<file path="src/rtl/scroll_message_controller.sv">
// Scroll controller feeding the 28-bit display register: keeps a 16-character
// message and reloads the whole 4-digit window on each scroll tick.
module scroll_message_controller #(
  parameter int DIV     = 50000000,
  parameter int MSG_MAX = 16
) (
  input  logic        clk,
  input  logic        clr,
  input  logic        wr_en,
  input  logic [3:0]  wr_addr,
  input  logic [6:0]  wr_data,
  input  logic [3:0]  msg_len,
  input  logic [1:0]  mode,
  input  logic        start,
  input  logic        stop,
  output logic        load,
  output logic [1:0]  s,
  output logic [27:0] d,
  output logic        m_sig,
  output logic        busy,
  output logic [3:0]  pos,
  output logic        wrap
);

  localparam int CW = (DIV > 2) ? $clog2(DIV - 1) : 1;
  localparam logic [CW-1:0] TERM = CW'(DIV - 2);
  localparam logic [1:0] MODE_STATIC = 2'b01;
  localparam logic [1:0] MODE_LEFT   = 2'b10;

  typedef enum logic [1:0] {IDLE, LOAD, WAIT} state_t;

  state_t          state_q, state_d;
  logic [3:0]      pos_q, pos_d;
  logic [4:0]      len_q, len_d;
  logic [1:0]      mode_q, mode_d;
  logic [CW-1:0]   cnt_q, cnt_d;
  logic            wrap_q, wrap_d;
  logic [27:0]     d_q;
  logic [6:0]      mem_q [MSG_MAX];
  logic            enterLoad;
  logic [27:0]     window;
  logic [3:0]      idx;

  always_comb begin
    state_d   = state_q;
    pos_d     = pos_q;
    len_d     = len_q;
    mode_d    = mode_q;
    cnt_d     = cnt_q;
    wrap_d    = 1'b0;
    enterLoad = 1'b0;
    unique case (state_q)
      IDLE: begin
        if (start && mode != 2'b00) begin
          state_d   = LOAD;
          pos_d     = '0;
          len_d     = {1'b0, msg_len} + 5'd1;
          mode_d    = mode;
          enterLoad = 1'b1;
        end
      end
      LOAD: begin
        if (stop || mode_q == MODE_STATIC) begin
          state_d = IDLE;
        end else begin
          state_d = WAIT;
          cnt_d   = '0;
        end
      end
      WAIT: begin
        if (stop) begin
          state_d = IDLE;
        end else if (cnt_q == TERM) begin
          state_d   = LOAD;
          enterLoad = 1'b1;
          if (mode_q == MODE_LEFT) begin
            wrap_d = ({1'b0, pos_q} + 5'd1 == len_q);
            pos_d  = wrap_d ? 4'd0 : pos_q + 4'd1;
          end else begin
            wrap_d = (pos_q == 4'd0);
            pos_d  = wrap_d ? 4'(len_q - 5'd1) : pos_q - 4'd1;
          end
        end else begin
          cnt_d = cnt_q + CW'(1);
        end
      end
      default: state_d = IDLE;
    endcase
  end

  // Window is built from the pre-write memory contents, so a same-cycle write shows up one load later.
  always_comb begin
    window = '0;
    idx    = '0;
    for (int k = 0; k < 4; k++) begin
      idx = 4'((5'(pos_d) + 5'(k)) % len_d);
      window[27-7*k -: 7] = mem_q[idx];
    end
  end

  always_ff @(posedge clk) begin
    if (!clr) begin
      state_q <= IDLE;
      pos_q   <= '0;
      len_q   <= 5'd1;
      mode_q  <= '0;
      cnt_q   <= '0;
      wrap_q  <= 1'b0;
      d_q     <= '0;
    end else begin
      state_q <= state_d;
      pos_q   <= pos_d;
      len_q   <= len_d;
      mode_q  <= mode_d;
      cnt_q   <= cnt_d;
      wrap_q  <= wrap_d;
      if (enterLoad) d_q <= window;
    end
  end

  always_ff @(posedge clk) begin
    if (!clr) begin
      for (int i = 0; i < MSG_MAX; i++) mem_q[i] <= '0;
    end else if (wr_en) begin
      mem_q[wr_addr] <= wr_data;
    end
  end

  assign load  = (state_q == LOAD);
  assign busy  = (state_q != IDLE);
  assign wrap  = wrap_q;
  assign pos   = pos_q;
  assign d     = d_q;
  assign s     = 2'b00;
  assign m_sig = 1'b0;

endmodule

</file>
<file path="config.mk">
export PLATFORM = asap7
export DESIGN_NAME = scroll_message_controller
export DESIGN_NICKNAME = d
export VERILOG_FILES = /design/src/rtl/scroll_message_controller.sv
export SDC_FILE = /design/constraint.sdc
export NUM_CORES = 1
export LEC_CHECK = 0
export ABC_AREA = 1
export BUFFER_PORTS_ARGS = -buffer_cell BUFx2_ASAP7_75t_R
export CAP_MARGIN = 10
export CORE_MARGIN = 1
export CORE_UTILIZATION = 45
export CORNER = WC
export CTS_CLUSTER_SIZE = 28
export DETAILED_ROUTE_END_ITERATION = 12
export SLEW_MARGIN = 10
export SYNTH_ARGS = -nofsm -noshare
export SYNTH_HDL_FRONTEND = slang
export SYNTH_SLANG_ARGS = --single-unit
export TNS_END_PERCENT = 10
</file>
<file path="constraint.sdc">
# times in ps, capacitances in fF
create_clock -name clk -period 2760 [get_ports clk]
set_clock_uncertainty 10 [all_clocks]
set_input_delay 414 -clock clk [delete_from_list [all_inputs] [get_ports clk]]
set_output_delay 414 -clock clk [all_outputs]
set_load 1 [all_outputs]
</file>
<file path="asap7_excerpts/config.mk">
# Excerpt of asap7/config.mk
# The design's config.mk overrides what is set with ?=.
export DONT_USE_CELLS          = *x1p*_ASAP7* *xp*_ASAP7*
export DONT_USE_CELLS          += SDF* ICG*
export IO_PLACER_H             ?= M4
export IO_PLACER_V             ?= M5
export MIN_ROUTING_LAYER       ?= M2
export MIN_CLK_ROUTING_LAYER   ?= M4
export MAX_ROUTING_LAYER       ?= M7
</file>
<file path="asap7_excerpts/tech.lef">
# Excerpt of asap7/lef/asap7_tech_1x_201209.lef
LAYER M1
  TYPE ROUTING ;
  DIRECTION VERTICAL ;
  PITCH 0.036 ;
  WIDTH 0.018 ;
END M1
LAYER M2
  TYPE ROUTING ;
  DIRECTION HORIZONTAL ;
  WIDTH 0.018 ;
  PITCH 0.045 0.036 ;
END M2
LAYER M3
  TYPE ROUTING ;
  DIRECTION VERTICAL ;
  PITCH 0.036 ;
  WIDTH 0.018 ;
END M3
LAYER M4
  TYPE ROUTING ;
  DIRECTION HORIZONTAL ;
  PITCH 0.048 ;
  WIDTH 0.024 ;
END M4
LAYER M5
  TYPE ROUTING ;
  DIRECTION VERTICAL ;
  PITCH 0.048 ;
  WIDTH 0.024 ;
END M5
LAYER M6
  TYPE ROUTING ;
  DIRECTION HORIZONTAL ;
  PITCH 0.064 ;
  WIDTH 0.032 ;
END M6
LAYER M7
  TYPE ROUTING ;
  DIRECTION VERTICAL ;
  PITCH 0.064 ;
  WIDTH 0.032 ;
  TYPE ROUTING ;
  DIRECTION VERTICAL ;
END M7
# Excerpt of asap7/lef/asap7sc7p5t_28_R_1x_220121a.lef
SITE asap7sc7p5t
  CLASS CORE ;
  SIZE 0.054 BY 0.270 ;
END asap7sc7p5t
</file>
<file path="asap7_excerpts/setRC.tcl">
# Excerpt of asap7/setRC.tcl
# Resistance in kohm and capacitance in fF, per um of wire. Final timing uses extracted values instead.
set_layer_rc -layer M2 -resistance 4.62311E-02 -capacitance 1.84542E-01
set_layer_rc -layer M3 -resistance 3.63251E-02 -capacitance 1.53955E-01
set_layer_rc -layer M4 -resistance 2.03083E-02 -capacitance 1.89434E-01
set_layer_rc -layer M5 -resistance 1.93005E-02 -capacitance 1.71593E-01
set_layer_rc -layer M6 -resistance 1.18619E-02 -capacitance 1.76146E-01
set_layer_rc -layer M7 -resistance 1.25311E-02 -capacitance 1.47030E-01
set_wire_rc -signal -resistance 3.23151E-02 -capacitance 1.73323E-01
set_wire_rc -clock -resistance 5.13971E-02 -capacitance 1.44549E-01
</file>
<file path="asap7_excerpts/cells.lib">
/* An excerpt, not the whole library; the values are those that the flow read. It holds, for a
   selection of cell families, the type with the most instances after synthesis of run 1. Some cells
   of the worst setup path after synthesis of run 1 are included. Delay tables are given for some
   arcs of that path, cut to the rows and columns near its slews and loads. Of an arc's conditions,
   only those that set its delay on the path are kept. Further tables are examples, with their first
   few index points only. All files have the units and conditions of the first. Other cells,
   attributes and tables are omitted. */
/* asap7/lib/NLDM/asap7sc7p5t_AO_RVT_SS_nldm_211120.lib.gz */
library (asap7sc7p5t_AO_RVT_SS_nldm_211120) {
  delay_model : table_lookup;
  capacitive_load_unit (1,ff);
  leakage_power_unit : "1pW";
  time_unit : "1ps";
  voltage_unit : "1V";
  nom_temperature : 100;
  nom_voltage : 0.63;
  operating_conditions (PVT_0P63V_100C) {
    process : 1;
    temperature : 100;
    voltage : 0.63;
  }
  lu_table_template (delay_template_7x7_x1) {
    variable_1 : input_net_transition;
    variable_2 : total_output_net_capacitance;
  }
  cell (AOI21x1_ASAP7_75t_R) {
    area : 0.11664;
    pin (Y) {
      direction : output;
      function : "(!A1 * !B) + (!A2 * !B)";
      timing () {
        related_pin : "B";
        timing_sense : negative_unate;
        timing_type : combinational;
        when : "(A1 * !A2)";
        cell_rise (delay_template_7x7_x1) {
          index_1 ("10, 20, 40, 80");
          index_2 ("0.36, 0.72, 1.44, 2.88, 5.76");
          values ( \
            "14.0341, 16.4854, 21.2389, 30.6509, 48.9096", \
            "17.0664, 19.4792, 24.1901, 33.5064, 51.896", \
            "21.4104, 24.5949, 30.3571, 39.7861, 58.305", \
            "26.7855, 31.1011, 38.696, 51.1951, 71.2068" \
          );
        }
      }
    }
    pin (A1) {
      direction : input;
      capacitance : 1.02945;
    }
    pin (A2) {
      direction : input;
      capacitance : 0.885352;
    }
    pin (B) {
      direction : input;
      capacitance : 1.06635;
    }
  }
}
/* asap7/lib/NLDM/asap7sc7p5t_INVBUF_RVT_SS_nldm_220122.lib.gz */
library (asap7sc7p5t_INVBUF_RVT_SS_nldm_211120) {
  lu_table_template (delay_template_7x7_x1) {
    variable_1 : input_net_transition;
    variable_2 : total_output_net_capacitance;
  }
  cell (BUFx2_ASAP7_75t_R) {
    area : 0.0729;
    pin (Y) {
      direction : output;
      function : "A";
      timing () {
        related_pin : "A";
        timing_sense : positive_unate;
        timing_type : combinational;
        cell_fall (delay_template_7x7_x1) {
          index_1 ("5, 10, 20, 40, 80");
          index_2 ("5.76, 11.52");
          values ( \
            "40.2369, 54.6986", \
            "41.8852, 56.3616", \
            "45.5072, 60.0092", \
            "52.5143, 66.8659", \
            "64.2226, 78.8034" \
          );
        }
      }
    }
    pin (A) {
      direction : input;
      capacitance : 0.5065;
    }
  }
  cell (INVx1_ASAP7_75t_R) {
    area : 0.04374;
    leakage_power () {
      value : 707.158;
    }
    pin (Y) {
      direction : output;
      function : "!A";
      timing () {
        related_pin : "A";
        timing_sense : negative_unate;
        timing_type : combinational;
        cell_rise (delay_template_7x7_x1) {
          index_1 ("40, 80");
          index_2 ("0.72, 1.44, 2.88");
          values ( \
            "20.1677, 26.8262, 36.9058", \
            "26.7299, 36.0015, 49.924" \
          );
        }
      }
    }
    pin (A) {
      direction : input;
      capacitance : 0.578766;
    }
  }
}
/* asap7/lib/NLDM/asap7sc7p5t_OA_RVT_SS_nldm_211120.lib.gz */
library (asap7sc7p5t_OA_RVT_SS_nldm_211120) {
  lu_table_template (delay_template_7x7_x1) {
    variable_1 : input_net_transition;
    variable_2 : total_output_net_capacitance;
  }
  power_lut_template (power_template_7x7_x1) {
    variable_1 : input_transition_time;
    variable_2 : total_output_net_capacitance;
  }
  cell (OAI21x1_ASAP7_75t_R) {
    area : 0.11664;
    leakage_power () {
      value : 1909.21;
    }
    pin (Y) {
      direction : output;
      function : "(!A1 * !A2) + (!B)";
      timing () {
        related_pin : "A2";
        timing_sense : negative_unate;
        timing_type : combinational;
        cell_fall (delay_template_7x7_x1) {
          index_1 ("10, 20, 40");
          index_2 ("0.72, 1.44");
          values ( \
            "12.3579, 15.5577", \
            "14.9205, 18.25", \
            "18.8855, 22.7291" \
          );
        }
      }
      internal_power () {
        related_pin : "B";
        when : "(!A1 * A2)";
        rise_power (power_template_7x7_x1) {
          index_1 ("5, 10, 20");
          index_2 ("0.72, 1.44");
          values ( \
            "0.260313, 0.26357", \
            "0.255686, 0.258936", \
            "0.249446, 0.253824" \
          );
        }
      }
    }
    pin (A1) {
      direction : input;
      capacitance : 1.02824;
    }
    pin (A2) {
      direction : input;
      capacitance : 0.874367;
    }
    pin (B) {
      direction : input;
      capacitance : 1.16756;
    }
  }
}
/* asap7/lib/NLDM/asap7sc7p5t_SIMPLE_RVT_SS_nldm_211120.lib.gz */
library (asap7sc7p5t_SIMPLE_RVT_SS_nldm_211120) {
  lu_table_template (delay_template_7x7_x1) {
    variable_1 : input_net_transition;
    variable_2 : total_output_net_capacitance;
  }
  power_lut_template (power_template_7x7_x1) {
    variable_1 : input_transition_time;
    variable_2 : total_output_net_capacitance;
  }
  cell (AND2x2_ASAP7_75t_R) {
    area : 0.08748;
    pin (Y) {
      direction : output;
      function : "(A * B)";
      timing () {
        related_pin : "B";
        timing_sense : positive_unate;
        timing_type : combinational;
        cell_rise (delay_template_7x7_x1) {
          index_1 ("20, 40");
          index_2 ("1.44, 2.88");
          values ( \
            "32.8624, 38.5289", \
            "39.1545, 44.7979" \
          );
        }
      }
    }
    pin (A) {
      direction : input;
      capacitance : 0.447496;
    }
    pin (B) {
      direction : input;
      capacitance : 0.490388;
    }
  }
  cell (FAx1_ASAP7_75t_R) {
    area : 0.20412;
    pin (CON) {
      direction : output;
      function : "(!A * !B) + (!A * !CI) + (!B * !CI)";
      timing () {
        related_pin : "CI";
        timing_sense : negative_unate;
        timing_type : combinational;
        when : "(A * !B)";
        cell_fall (delay_template_7x7_x1) {
          index_1 ("80, 160");
          index_2 ("0.72, 1.44");
          values ( \
            "41.8858, 50.4605", \
            "55.2905, 67.4817" \
          );
        }
      }
    }
    pin (SN) {
      direction : output;
      function : "(A * B * !CI) + (A * !B * CI) + (!A * B * CI) + (!A * !B * !CI)";
    }
    pin (A) {
      direction : input;
      capacitance : 1.68142;
    }
    pin (B) {
      direction : input;
      capacitance : 1.83977;
    }
    pin (CI) {
      direction : input;
      capacitance : 1.3961;
    }
  }
  cell (NOR2x1_ASAP7_75t_R) {
    area : 0.08748;
    leakage_power () {
      value : 1352.53;
    }
    pin (Y) {
      direction : output;
      function : "(!A * !B)";
      timing () {
        related_pin : "A";
        timing_sense : negative_unate;
        timing_type : combinational;
        cell_rise (delay_template_7x7_x1) {
          index_1 ("10, 20, 40");
          index_2 ("1.44, 2.88");
          values ( \
            "20.2614, 29.4979", \
            "23.1218, 32.4145", \
            "27.9085, 37.6717" \
          );
        }
      }
      internal_power () {
        related_pin : "B";
        rise_power (power_template_7x7_x1) {
          index_1 ("5, 10");
          index_2 ("0.72, 1.44");
          values ( \
            "0.179063, 0.181669", \
            "0.174262, 0.177388" \
          );
        }
      }
    }
    pin (A) {
      direction : input;
      capacitance : 0.940205;
    }
    pin (B) {
      direction : input;
      capacitance : 0.955654;
    }
  }
}
</file>
======== The excerpt's cells in the synthesized netlist of run 1 ========
cells by type
  cell type                      count  area of all instances (um^2)
  INVx1                          277    12.116
  OAI21x1                        273    31.843
  NOR2x1                         264    23.095
  AOI21x1                        252    29.393
  BUFx2                          236    17.204
  AND2x2                         36     3.149
  FAx1                           10     2.041
  types not in the excerpt (36)  929    130.549
  total                          2,277  249.391

======== Cell delays on the worst setup path before layout of run 1 ========
No wires, ideal clock.
start of the path
  kind .................................... input to register
  arrival at the input port ............... 414.0 ps
arc by arc
  cell type        timing arc  transitions   input transition (ps)  fanout  load capacitance (fF)  cell delay (ps)  output arrival (ps)
  OAI21x1          A1 -> Y     fall -> rise  0.0                    2       2.47                   25.0             439.0
  NOR2x2           B -> Y      rise -> fall  46.4                   5       4.69                   32.9             471.9
  INVx4            A -> Y      fall -> rise  36.4                   10      7.79                   28.4             500.3
  AOI21x1          B -> Y      rise -> fall  36.0                   2       1.43                   22.1             522.4
  AO21x1           B -> Y      fall -> fall  23.1                   1       0.51                   34.3             556.6
  BUFx2            A -> Y      fall -> fall  13.7                   8       7.11                   46.6             603.3
  NAND2x2          A -> Y      fall -> rise  42.0                   5       4.88                   39.7             643.0
  NOR2x2           B -> Y      rise -> fall  62.3                   6       5.30                   39.5             682.5
  NAND2x2          B -> Y      fall -> rise  41.5                   7       5.11                   37.7             720.2
  NOR2x1           B -> Y      rise -> fall  51.5                   3       1.98                   31.9             752.1
  NOR2x1           A -> Y      fall -> rise  34.3                   3       1.60                   27.6             779.7
  AND2x2           B -> Y      rise -> rise  39.1                   1       1.11                   37.6             817.3
  [13 not listed]  n/a         n/a           n/a                    n/a     n/a                    n/a              n/a
  FAx1             CI -> CON   rise -> fall  82.1                   2       0.95                   45.0             1,284.1
  OA21x2           A1 -> Y     fall -> fall  52.0                   1       1.03                   45.4             1,329.5
  AOI21x1          A1 -> Y     fall -> rise  16.6                   1       1.02                   19.3             1,348.8
  AOI21x1          A1 -> Y     rise -> fall  29.2                   7       5.26                   39.3             1,388.1
  INVx1            A -> Y      fall -> rise  57.9                   3       2.72                   41.4             1,429.4
  NOR2x1           B -> Y      rise -> fall  52.0                   1       1.06                   25.6             1,455.0
  AOI21x1          B -> Y      fall -> rise  24.6                   6       5.56                   52.1             1,507.1
  INVx1            A -> Y      rise -> fall  90.7                   5       4.62                   57.3             1,564.4
  BUFx2            A -> Y      fall -> fall  64.3                   10      10.54                  71.6             1,636.0
  AOI21x1          B -> Y      fall -> rise  59.3                   1       0.87                   29.2             1,665.2
  OAI21x1          A2 -> Y     rise -> fall  35.5                   1       0.88                   18.8             1,684.0
  AOI21x1          A2 -> Y     fall -> rise  32.4                   1       0.52                   19.9             1,703.9
at the end point
  arrival time ............................ 1,703.9 ps
  data required time ...................... 2,720.0 ps
  path slack .............................. 1,016.2 ps

==> results of run 1 <==
==> power groups by stage <==
stage,combinational [W],clock [W],sequential [W]
floorplan,0.000102,0,0.0000675
global placement,0.000116,0,0.0000680
detailed placement,0.000116,0,0.0000680
CTS,0.000117,0.0000672,0.0000661
global route,0.000122,0.0000694,0.0000662
finish,0.000118,0.0000669,0.0000661
==> worst reg2reg max path, delay by kind of cell, from the launching register on <==
kind	cells	stage delay [ps]
and+or+nand+nor	15	768
DFF	1	109
AOI/OAI and AO/OA	10	443
buffers and inverters	8	479
adders and majority gates	2	96
==> layout make-up <==
| class | instances | area, um^2 | area share |
|---|---|---|---|
| Clock inverter | 7 | 1.12 | 0.00451 |
| Timing Repair Buffer | 97 | 7.28 | 0.0293 |
| Sequential cell | 180 | 52.5 | 0.211 |
| Multi-Input combinational cell | 1536 | 163 | 0.656 |
| Tap cell | 172 | 5.02 | 0.0202 |
| Inverter | 292 | 13.2 | 0.0531 |
| Clock buffer | 23 | 6.33 | 0.0254 |
| Tie cell | 3 | 0.131 | 0.000528 |
==> cells in the final DEF (no fill, tap or decap), types with 5 or more instances in the layout <==
master,synthesis,layout
NOR2x1,264,264
AO21x1,191,191
NAND3x1,42,42
OA21x2,39,39
BUFx2,236,91
NAND2x1,161,161
OR2x2,7,7
XOR2x2,24,24
FAx1,10,10
NAND2x2,6,6
NOR2x2,10,10
INVx2,12,14
BUFx16f,0,16
AND2x2,36,36
BUFx3,16,5
AO32x1,116,116
AOI21x1,252,252
INVx1,277,272
DFFHQNx1,180,180
AND4x1,5,5
AND3x1,61,61
XNOR2x2,5,5
INVx3,1,6
OAI21x1,273,273
==> through the flow <==
stage | util | setup slack, ps | total power [W] | area [um^2] | hold slack, ps
2_1_floorplan | - | 1016 | 0.000169 | 249 | 75.9
3_3_place_gp | 0.442 | 579 | 0.000184 | 241 | 80.0
3_5_place_dp | 0.442 | 545 | 0.000185 | 241 | 79.5
4_1_cts | 0.456 | 656 | 0.000250 | 249 | 81.5
5_1_grt | 0.456 | 572 | 0.000257 | 249 | 83.9
6_report | 0.456 | 619 | 0.000251 | 249 | 80.3
==> per-layer routing <==
layer  GRT usage  vias up  part of all wire
M2         0.299    11100              0.36
M1             -     7234                 -
M3         0.266     1433              0.49
M6             0        0                 0
M5        0.0313        2             0.026
M4        0.0370      138              0.12
M7             0        -                 0
==> state kept, by name, indices dropped and copies added, names as in the netlist <==
name / cells
mem_q: 112
d: 28
cnt_q: 26
len_q: 5
pos: 4
mode_q: 2
state_q: 2
wrap: 1
==> final timing paths <==
path,from,end
max,msg_len[0],d[11]
min,d[21],d[21]
max reg2reg,state_q[0],d[11]
min reg2reg,d[21],d[21]
==> logic make-up after synthesis <==
group | count (synthesis) | synth area share
simple gates | 605 | 0.230
other cells | 1 | 0.000175
flops | 180 | 0.210
buf+inv | 560 | 0.135
xor+xnor | 29 | 0.0186
compound gates | 889 | 0.396
fa+ha+maj | 13 | 0.00976
==> impl_metrics.yaml, run 1 <==
power:
  comb_power_share: 0.471
  seq_power_share: 0.263
  peakVddDrop_mv: 0.494
  internal_power_w: 0.000135
  power.switching_w: 0.000113
  power_leakage_nw: 2960
  clockPowerShare: 0.266
  powerDensity_nw_per_um2: 1010
  switching_share: 0.449
synthesis:
  synth-main-ff-cell: "DFFHQNx1"
  synth_area_leaders: "DFFHQNx1, OAI21x1, AOI21x1"
  synthArstFlopShare: 0
  netlist-cell-type-count: 43
  synth_commonest_cells: "INVx1, OAI21x1, NOR2x1, AOI21x1, BUFx2"
  avgSynthCellArea_um2: 0.110
  yosysTopAreaCell: "DFFHQNx1"
  yosysTopAreaCellShare: 0.210
  synth.most_common_cell: "INVx1"
  synth_area_um2: 249
  syn_inst: 2277
  yosys_warnings: 1
  ys_seq_area_frac: 0.210
  ys_ff_latch: 180
status:
  status: "completed"
clock_network:
  numCtsBuffers: 17
  clk_pin_slew_worst_paths_ps: 21
  cts_tree: "built"
  cts_hold_buf: 0
  cts_root_buf: "BUFx8"
  cts_sinks: 180
  cts_htree_levels: 4
  insertion_delay_ps: 122
  cts_setup_buffers: 0
  cts_max_path_buffers: 2
  cts-resized-gates: 0
setup_path:
  start_kind: "input port"
  regToRegSetupSlack_ps: 844
  critPathBufInv: 10
  worst-setup-path-type: "in -> reg"
  cpMaxStageDelayCell: "BUFx2"
  r2r_cells: 35
  worstSetupPathDepth: 37
  max_stage_delay_ps: 164
  cp_max_fo: 28
  arrival_ps: 2231
  worstPathRequired_ps: 2851
  cp-end-kind: "flop"
  path_delay_family: "simple AND/OR/NAND/NOR gates"
detailed_routing:
  wl_m4_um: 873
  wl_m3_um: 3440
  num_vias: 19900
  via_per_inst: 8.61
  finalWirelength_um: 7070
  drc: 0
  wl_per_cell_um: 3.06
  ant_nets: 0
  firstDrtPassIters: 4
  drtIter0Drc: 387
  drt-m2-wl_um: 2570
sta:
  setup_viol: 0
  finalCriticalPeriod_ps: 2141
  maxSlewHeadroom: 0.0948
  hold_viol_final: 0
  final.setup.tns_ps: 0
  rsz0062_at_grt: "false"
  final.period_utilization: 0.776
  fmax_mhz: 467
  worst_slew_pin_slew_ps: 290
  slew_violations: 0
floorplanning:
  num_io_pins: 60
  rows: 86
  dieArea_um2: 652
  coreArea_um2: 545
  die_y_um: 25.5
  fp.dieW_um: 25.5
  initial_core_util: 0.457
global_route:
  grt_pass1_wl_um: 10300
  overflow: 0
  grt_start_max_net_pins: 57
  grt_pass1_vias: 17400
  grt_usage: 0.131
finish:
  finalNonFillerCells: 2310
  diodes: 0
  nFillCells: 2921
  syn_to_final_growth_pct: -0.287
  layout.nets: 2159
  drive_above_1_share: 0.134
placed_design:
  place_hpwl_um: 4930
  dp_cells: 2280
  gp_congestion: 0.631
  io_buffers: 56
hold_path:
  holdPathStages: 1
  hold_class: "reg -> reg"
flow_run:
  cap_violations: 0
No activity file was read; power rests on OpenSTA's default activity.
==> run 2: changes to the inputs <==
==> constraint.sdc (replaced) <==
# times in ps, capacitances in fF
create_clock -name clk -period 1983 [get_ports clk]
set_clock_uncertainty 10 [all_clocks]
set_input_delay 297.45 -clock clk [delete_from_list [all_inputs] [get_ports clk]]
set_output_delay 297.45 -clock clk [all_outputs]
set_load 1 [all_outputs]
==> run 2 against run 1 <==
Non-clock buffer count rose by 4. Cell area rose by 0.84%. Critical endpoint is now d[5]. Final cell count rose by 0.26%. Worst hold slack improved by 1.1 ps. Die area did not move. Sequential share of layout area fell by 0.18 points.
==> impl_metrics.yaml, run 2 (same netlist as run 1, synthesis figures left out) <==
status:
  status: "completed"
clock_network:
  cts_sinks: 180
  insertion_delay_ps: 122
  cts_setup_buffers: 0
  clk_pin_slew_worst_paths_ps: 21
  cts_tree: "built"
  cts_max_path_buffers: 2
  numCtsBuffers: 17
  cts_htree_levels: 4
  cts_hold_buf: 0
  cts-resized-gates: 0
  cts_root_buf: "BUFx8"
setup_path:
  arrival_ps: 1852
  start_kind: "input port"
  worstPathRequired_ps: 2073
  path_delay_family: "simple AND/OR/NAND/NOR gates"
  max_stage_delay_ps: 103
  cp-end-kind: "flop"
  critPathBufInv: 9
  cpMaxStageDelayCell: "NOR2x1"
  worst-setup-path-type: "in -> reg"
  cp_max_fo: 36
finish:
  largest_reg_flops: 112
  largest-register: "mem_q"
  most-common-layout-cells: "OAI21x1, INVx1, NOR2x1"
  layout_commonest_cell: "OAI21x1"
  diodes: 0
  layout.nets: 2163
  drive_above_1_share: 0.136
  syn_to_final_growth_pct: 0.549
  fin_area_um2: 251
  finalNonFillerCells: 2316
sta:
  setup_viol: 0
  final.setup.tns_ps: 0
  fmax_mhz: 568
  finalCriticalPeriod_ps: 1762
  hold_viol_final: 0
  maxSlewHeadroom: 0.135
  worst_slew_pin_slew_ps: 277
  final.period_utilization: 0.888
  slew_violations: 0
  rsz0062_at_grt: "false"
detailed_routing:
  num_vias: 19900
  drc: 0
  finalWirelength_um: 7080
  drtIter0Drc: 390
  ant_nets: 0
  wl_per_cell_um: 3.06
  firstDrtPassIters: 4
  via_per_inst: 8.58
floorplanning:
  num_io_pins: 60
  rows: 86
  die_y_um: 25.5
  initial_core_util: 0.457
  coreArea_um2: 545
  fp.dieW_um: 25.5
  dieArea_um2: 652
placed_design:
  place_area_um2: 242
  dp_cells: 2284
  place_hpwl_um: 4990
  gp_congestion: 0.629
  io_buffers: 56
global_route:
  overflow: 0
  grt_pass1_wl_um: 10300
  grt_pass1_vias: 17200
  grt_usage: 0.131
  grt_start_max_net_pins: 54
flow_run:
  cap_violations: 0
hold_path:
  hold_class: "reg -> reg"
power:
  power_leakage_nw: 3000
  peakVddDrop_mv: 0.708
  powerDensity_nw_per_um2: 1420
==> run 2: cell types whose count changed in the layout (fill, tap and decap cells not counted), sizes merged <==
cell	previous run	this run
CKINVDC	2	6
BUF	120	123
INV	297	296
==> run 2: path summary, 6_finish.rpt <==
kind | slack, ps | cells after the start | end | start
worst max-delay path | 221 | 35 | d[5] | mode[1]
worst min-delay path | 81 | 1 | d[27] | d[27]
worst max register to register | 276 | 36 | d[20] | pos[0]
worst min register to register | 81 | 1 | d[27] | d[27]
==> run 2: layout make-up <==
type / count / area (um^2)
Fill cell: 2906 / 295
Multi-Input combinational cell: 1536 / 163
Sequential cell: 180 / 52.5
Inverter: 292 / 13.2
Timing Repair Buffer: 101 / 7.93
Clock buffer: 22 / 6.56
Tap cell: 172 / 5.02
Clock inverter: 10 / 2.32
Tie cell: 3 / 0.131
==> run 2: per-stage QoR <==
step	total power [W]	worst slack (ps)	hold slack, ps	util
2_1_floorplan	0.000234	356	75.9	-
5_1_grt	0.000364	168	86.2	0.460
4_1_cts	0.000353	249	81.0	0.460
6_report	0.000355	221	81.4	0.460
3_3_place_gp	0.000255	155	79.9	0.443
3_5_place_dp	0.000256	135	78.3	0.443
==> run 2: metal layers <==
layer | routed length (um) | up-vias | GRT usage
M4 | 911 | 127 | 0.0425
M7 | 0 | - | 0
M5 | 155 | 0 | 0.0271
M3 | 3490 | 1452 | 0.267
M1 | - | 7243 | -
M2 | 2530 | 11100 | 0.297
M6 | 0 | 0 | 0
==> run 2: power by group <==
group          leakage [nW]  internal, W  total [W]  switching, W
sequential              463    0.0000890  0.0000918    0.00000237
combinational          2370    0.0000452   0.000164      0.000117
clock                   163    0.0000587  0.0000988     0.0000399
total                  3000     0.000193   0.000355      0.000159
==> run 2: worst reg2reg max path: cells and delay by family (launching register included) <==
family                   cells  stage delay [ps]
XOR/XNOR                     1               51
AO/OA/AOI/OAI               15              548
flip-flops                   1              148
adder cells (fa/ha/maj)      3              139
buffers and inverters        3              162
AND/OR/NAND/NOR             14              625
==> run 3: changes to the inputs <==
--- a/config.mk
+++ b/config.mk
@@ -13,6 +13,7 @@
 export CORNER = WC
 export CTS_CLUSTER_SIZE = 28
 export DETAILED_ROUTE_END_ITERATION = 12
+export REMOVE_ABC_BUFFERS = 1
 export SLEW_MARGIN = 10
 export SYNTH_ARGS = -nofsm -noshare
 export SYNTH_HDL_FRONTEND = slang
==> run 3 against run 2 <==
Non-clock buffer count up 4. Register-to-register slack worse by 52 ps. Sequential cell count unchanged. Global-route usage down 0.23 points. Critical path type is now reg -> reg. Largest cell class unchanged. Largest power group unchanged.
==> impl_metrics.yaml, run 3 (same netlist as run 1, synthesis figures left out) <==
floorplanning:
  dieArea_um2: 652
  die_y_um: 25.5
  fp.dieW_um: 25.5
  initial_core_util: 0.457
  coreArea_um2: 545
  num_io_pins: 60
  rows: 86
finish:
  nFillCells: 2861
  finalNonFillerCells: 2319
  drive_above_1_share: 0.137
  final_core_util: 0.459
  fin_area_um2: 250
  layout.nets: 2167
  regArea_um2: 52.5
  largest_reg_flops: 112
  most-common-layout-cells: "OAI21x1, INVx1, NOR2x1"
  multiInputGateArea_um2: 163
  diodes: 0
  layout_commonest_cell: "OAI21x1"
  syn_to_final_growth_pct: 0.438
  largest-register: "mem_q"
detailed_routing:
  ant_nets: 0
  finalWirelength_um: 6930
  drtIter0Drc: 422
  firstDrtPassIters: 4
  via_per_inst: 8.59
  wl_m4_um: 816
  wl_per_cell_um: 2.99
  num_vias: 19900
  wl_m3_um: 3430
  drc: 0
  drt-m2-wl_um: 2490
clock_network:
  insertion_delay_ps: 120
  cts_setup_buffers: 0
  cts_max_path_buffers: 2
  cts_root_buf: "BUFx8"
  cts_htree_levels: 4
  cts_sinks: 180
  clk_pin_slew_worst_paths_ps: 21
  cts_hold_buf: 0
  cts-resized-gates: 0
  numCtsBuffers: 17
  cts_tree: "built"
setup_path:
  worst-setup-path-type: "reg -> reg"
  cp-end-kind: "flop"
  cp_max_fo: 25
  cpMaxStageDelayCell: "DFFHQNx1"
  max_stage_delay_ps: 151
  crit_path_frequent_cell: "AOI21x1"
  worstPathRequired_ps: 2081
  arrival_ps: 1858
  start_kind: "flop"
power:
  power_leakage_nw: 3010
  total_power_w: 0.000359
  peakVddDrop_mv: 0.844
  powerDensity_nw_per_um2: 1430
sta:
  worst_slew_pin_slew_ps: 254
  slew_violations: 0
  setup_viol: 0
  final.period_utilization: 0.887
  fmax_mhz: 568
  finalHoldWorstSlack_ps: 80.5
  rsz0062_at_grt: "false"
  hold_viol_final: 0
  maxSlewHeadroom: 0.206
  finalCriticalPeriod_ps: 1759
global_route:
  grt_pass1_wl_um: 10300
  grt_usage: 0.128
  overflow: 0
  grt_start_max_net_pins: 54
  grt_pass1_vias: 17800
status:
  status: "completed"
placed_design:
  place_area_um2: 242
  io_buffers: 56
  gp_congestion: 0.598
  dp_cells: 2288
  place_hpwl_um: 4710
hold_path:
  hold_class: "reg -> reg"
flow_run:
  cap_violations: 0
## run 3: cell count changes in the layout (fill, tap and decap cells not counted), sizes merged
cell / delta
CKINVDC: -4
BUF: +5
INV: +2
## run 3: path summary, 6_finish.rpt
kind	from	endpoint	slack (ps)	cells past startpoint
max	pos[0]	d[4]	224	34
max reg2reg	pos[0]	d[4]	224	34
min	d[25]	d[25]	81	1
min reg2reg	d[25]	d[25]	81	1
## run 3: final cells by class
type	count	share of cell area
clock buffers	23	0.0283
clock inverters	8	0.00518
inverters	292	0.0527
multi-input cells	1536	0.651
flip-flops and latches	180	0.210
well taps	172	0.0200
tie cells	3	0.000524
repair buffers	105	0.0325
## run 3: stage by stage
stage,TNS (ps),worst slack (ps)
2_1_floorplan,-2633,-174
3_3_place_gp,0,162
3_5_place_dp,0,131
4_1_cts,0,237
5_1_grt,0,147
6_report,0,224
## run 3: metal layers
layer	global-route usage	share of wire
M6	0	0.0012
M3	0.267	0.50
M5	0.0278	0.027
M2	0.298	0.36
M7	0	0
M4	0.0284	0.12
## run 3: report_power, final
| part | internal [W] | switching [W] | leakage, nW | total, W |
|---|---|---|---|---|
| logic | 0.0000455 | 0.000117 | 2370 | 0.000164 |
| registers | 0.0000890 | 0.00000226 | 463 | 0.0000917 |
| clock network | 0.0000630 | 0.0000394 | 171 | 0.000103 |
## run 3: worst max-delay path, delay by kind of cell (launching register included)
| family | cells | cell delay (ps) |
|---|---|---|
| xor+xnor | 2 | 124 |
| buf+inv | 6 | 313 |
| fa+ha+maj | 1 | 100 |
| simple gates | 14 | 641 |
| compound gates | 11 | 375 |
| flops | 1 | 151 |
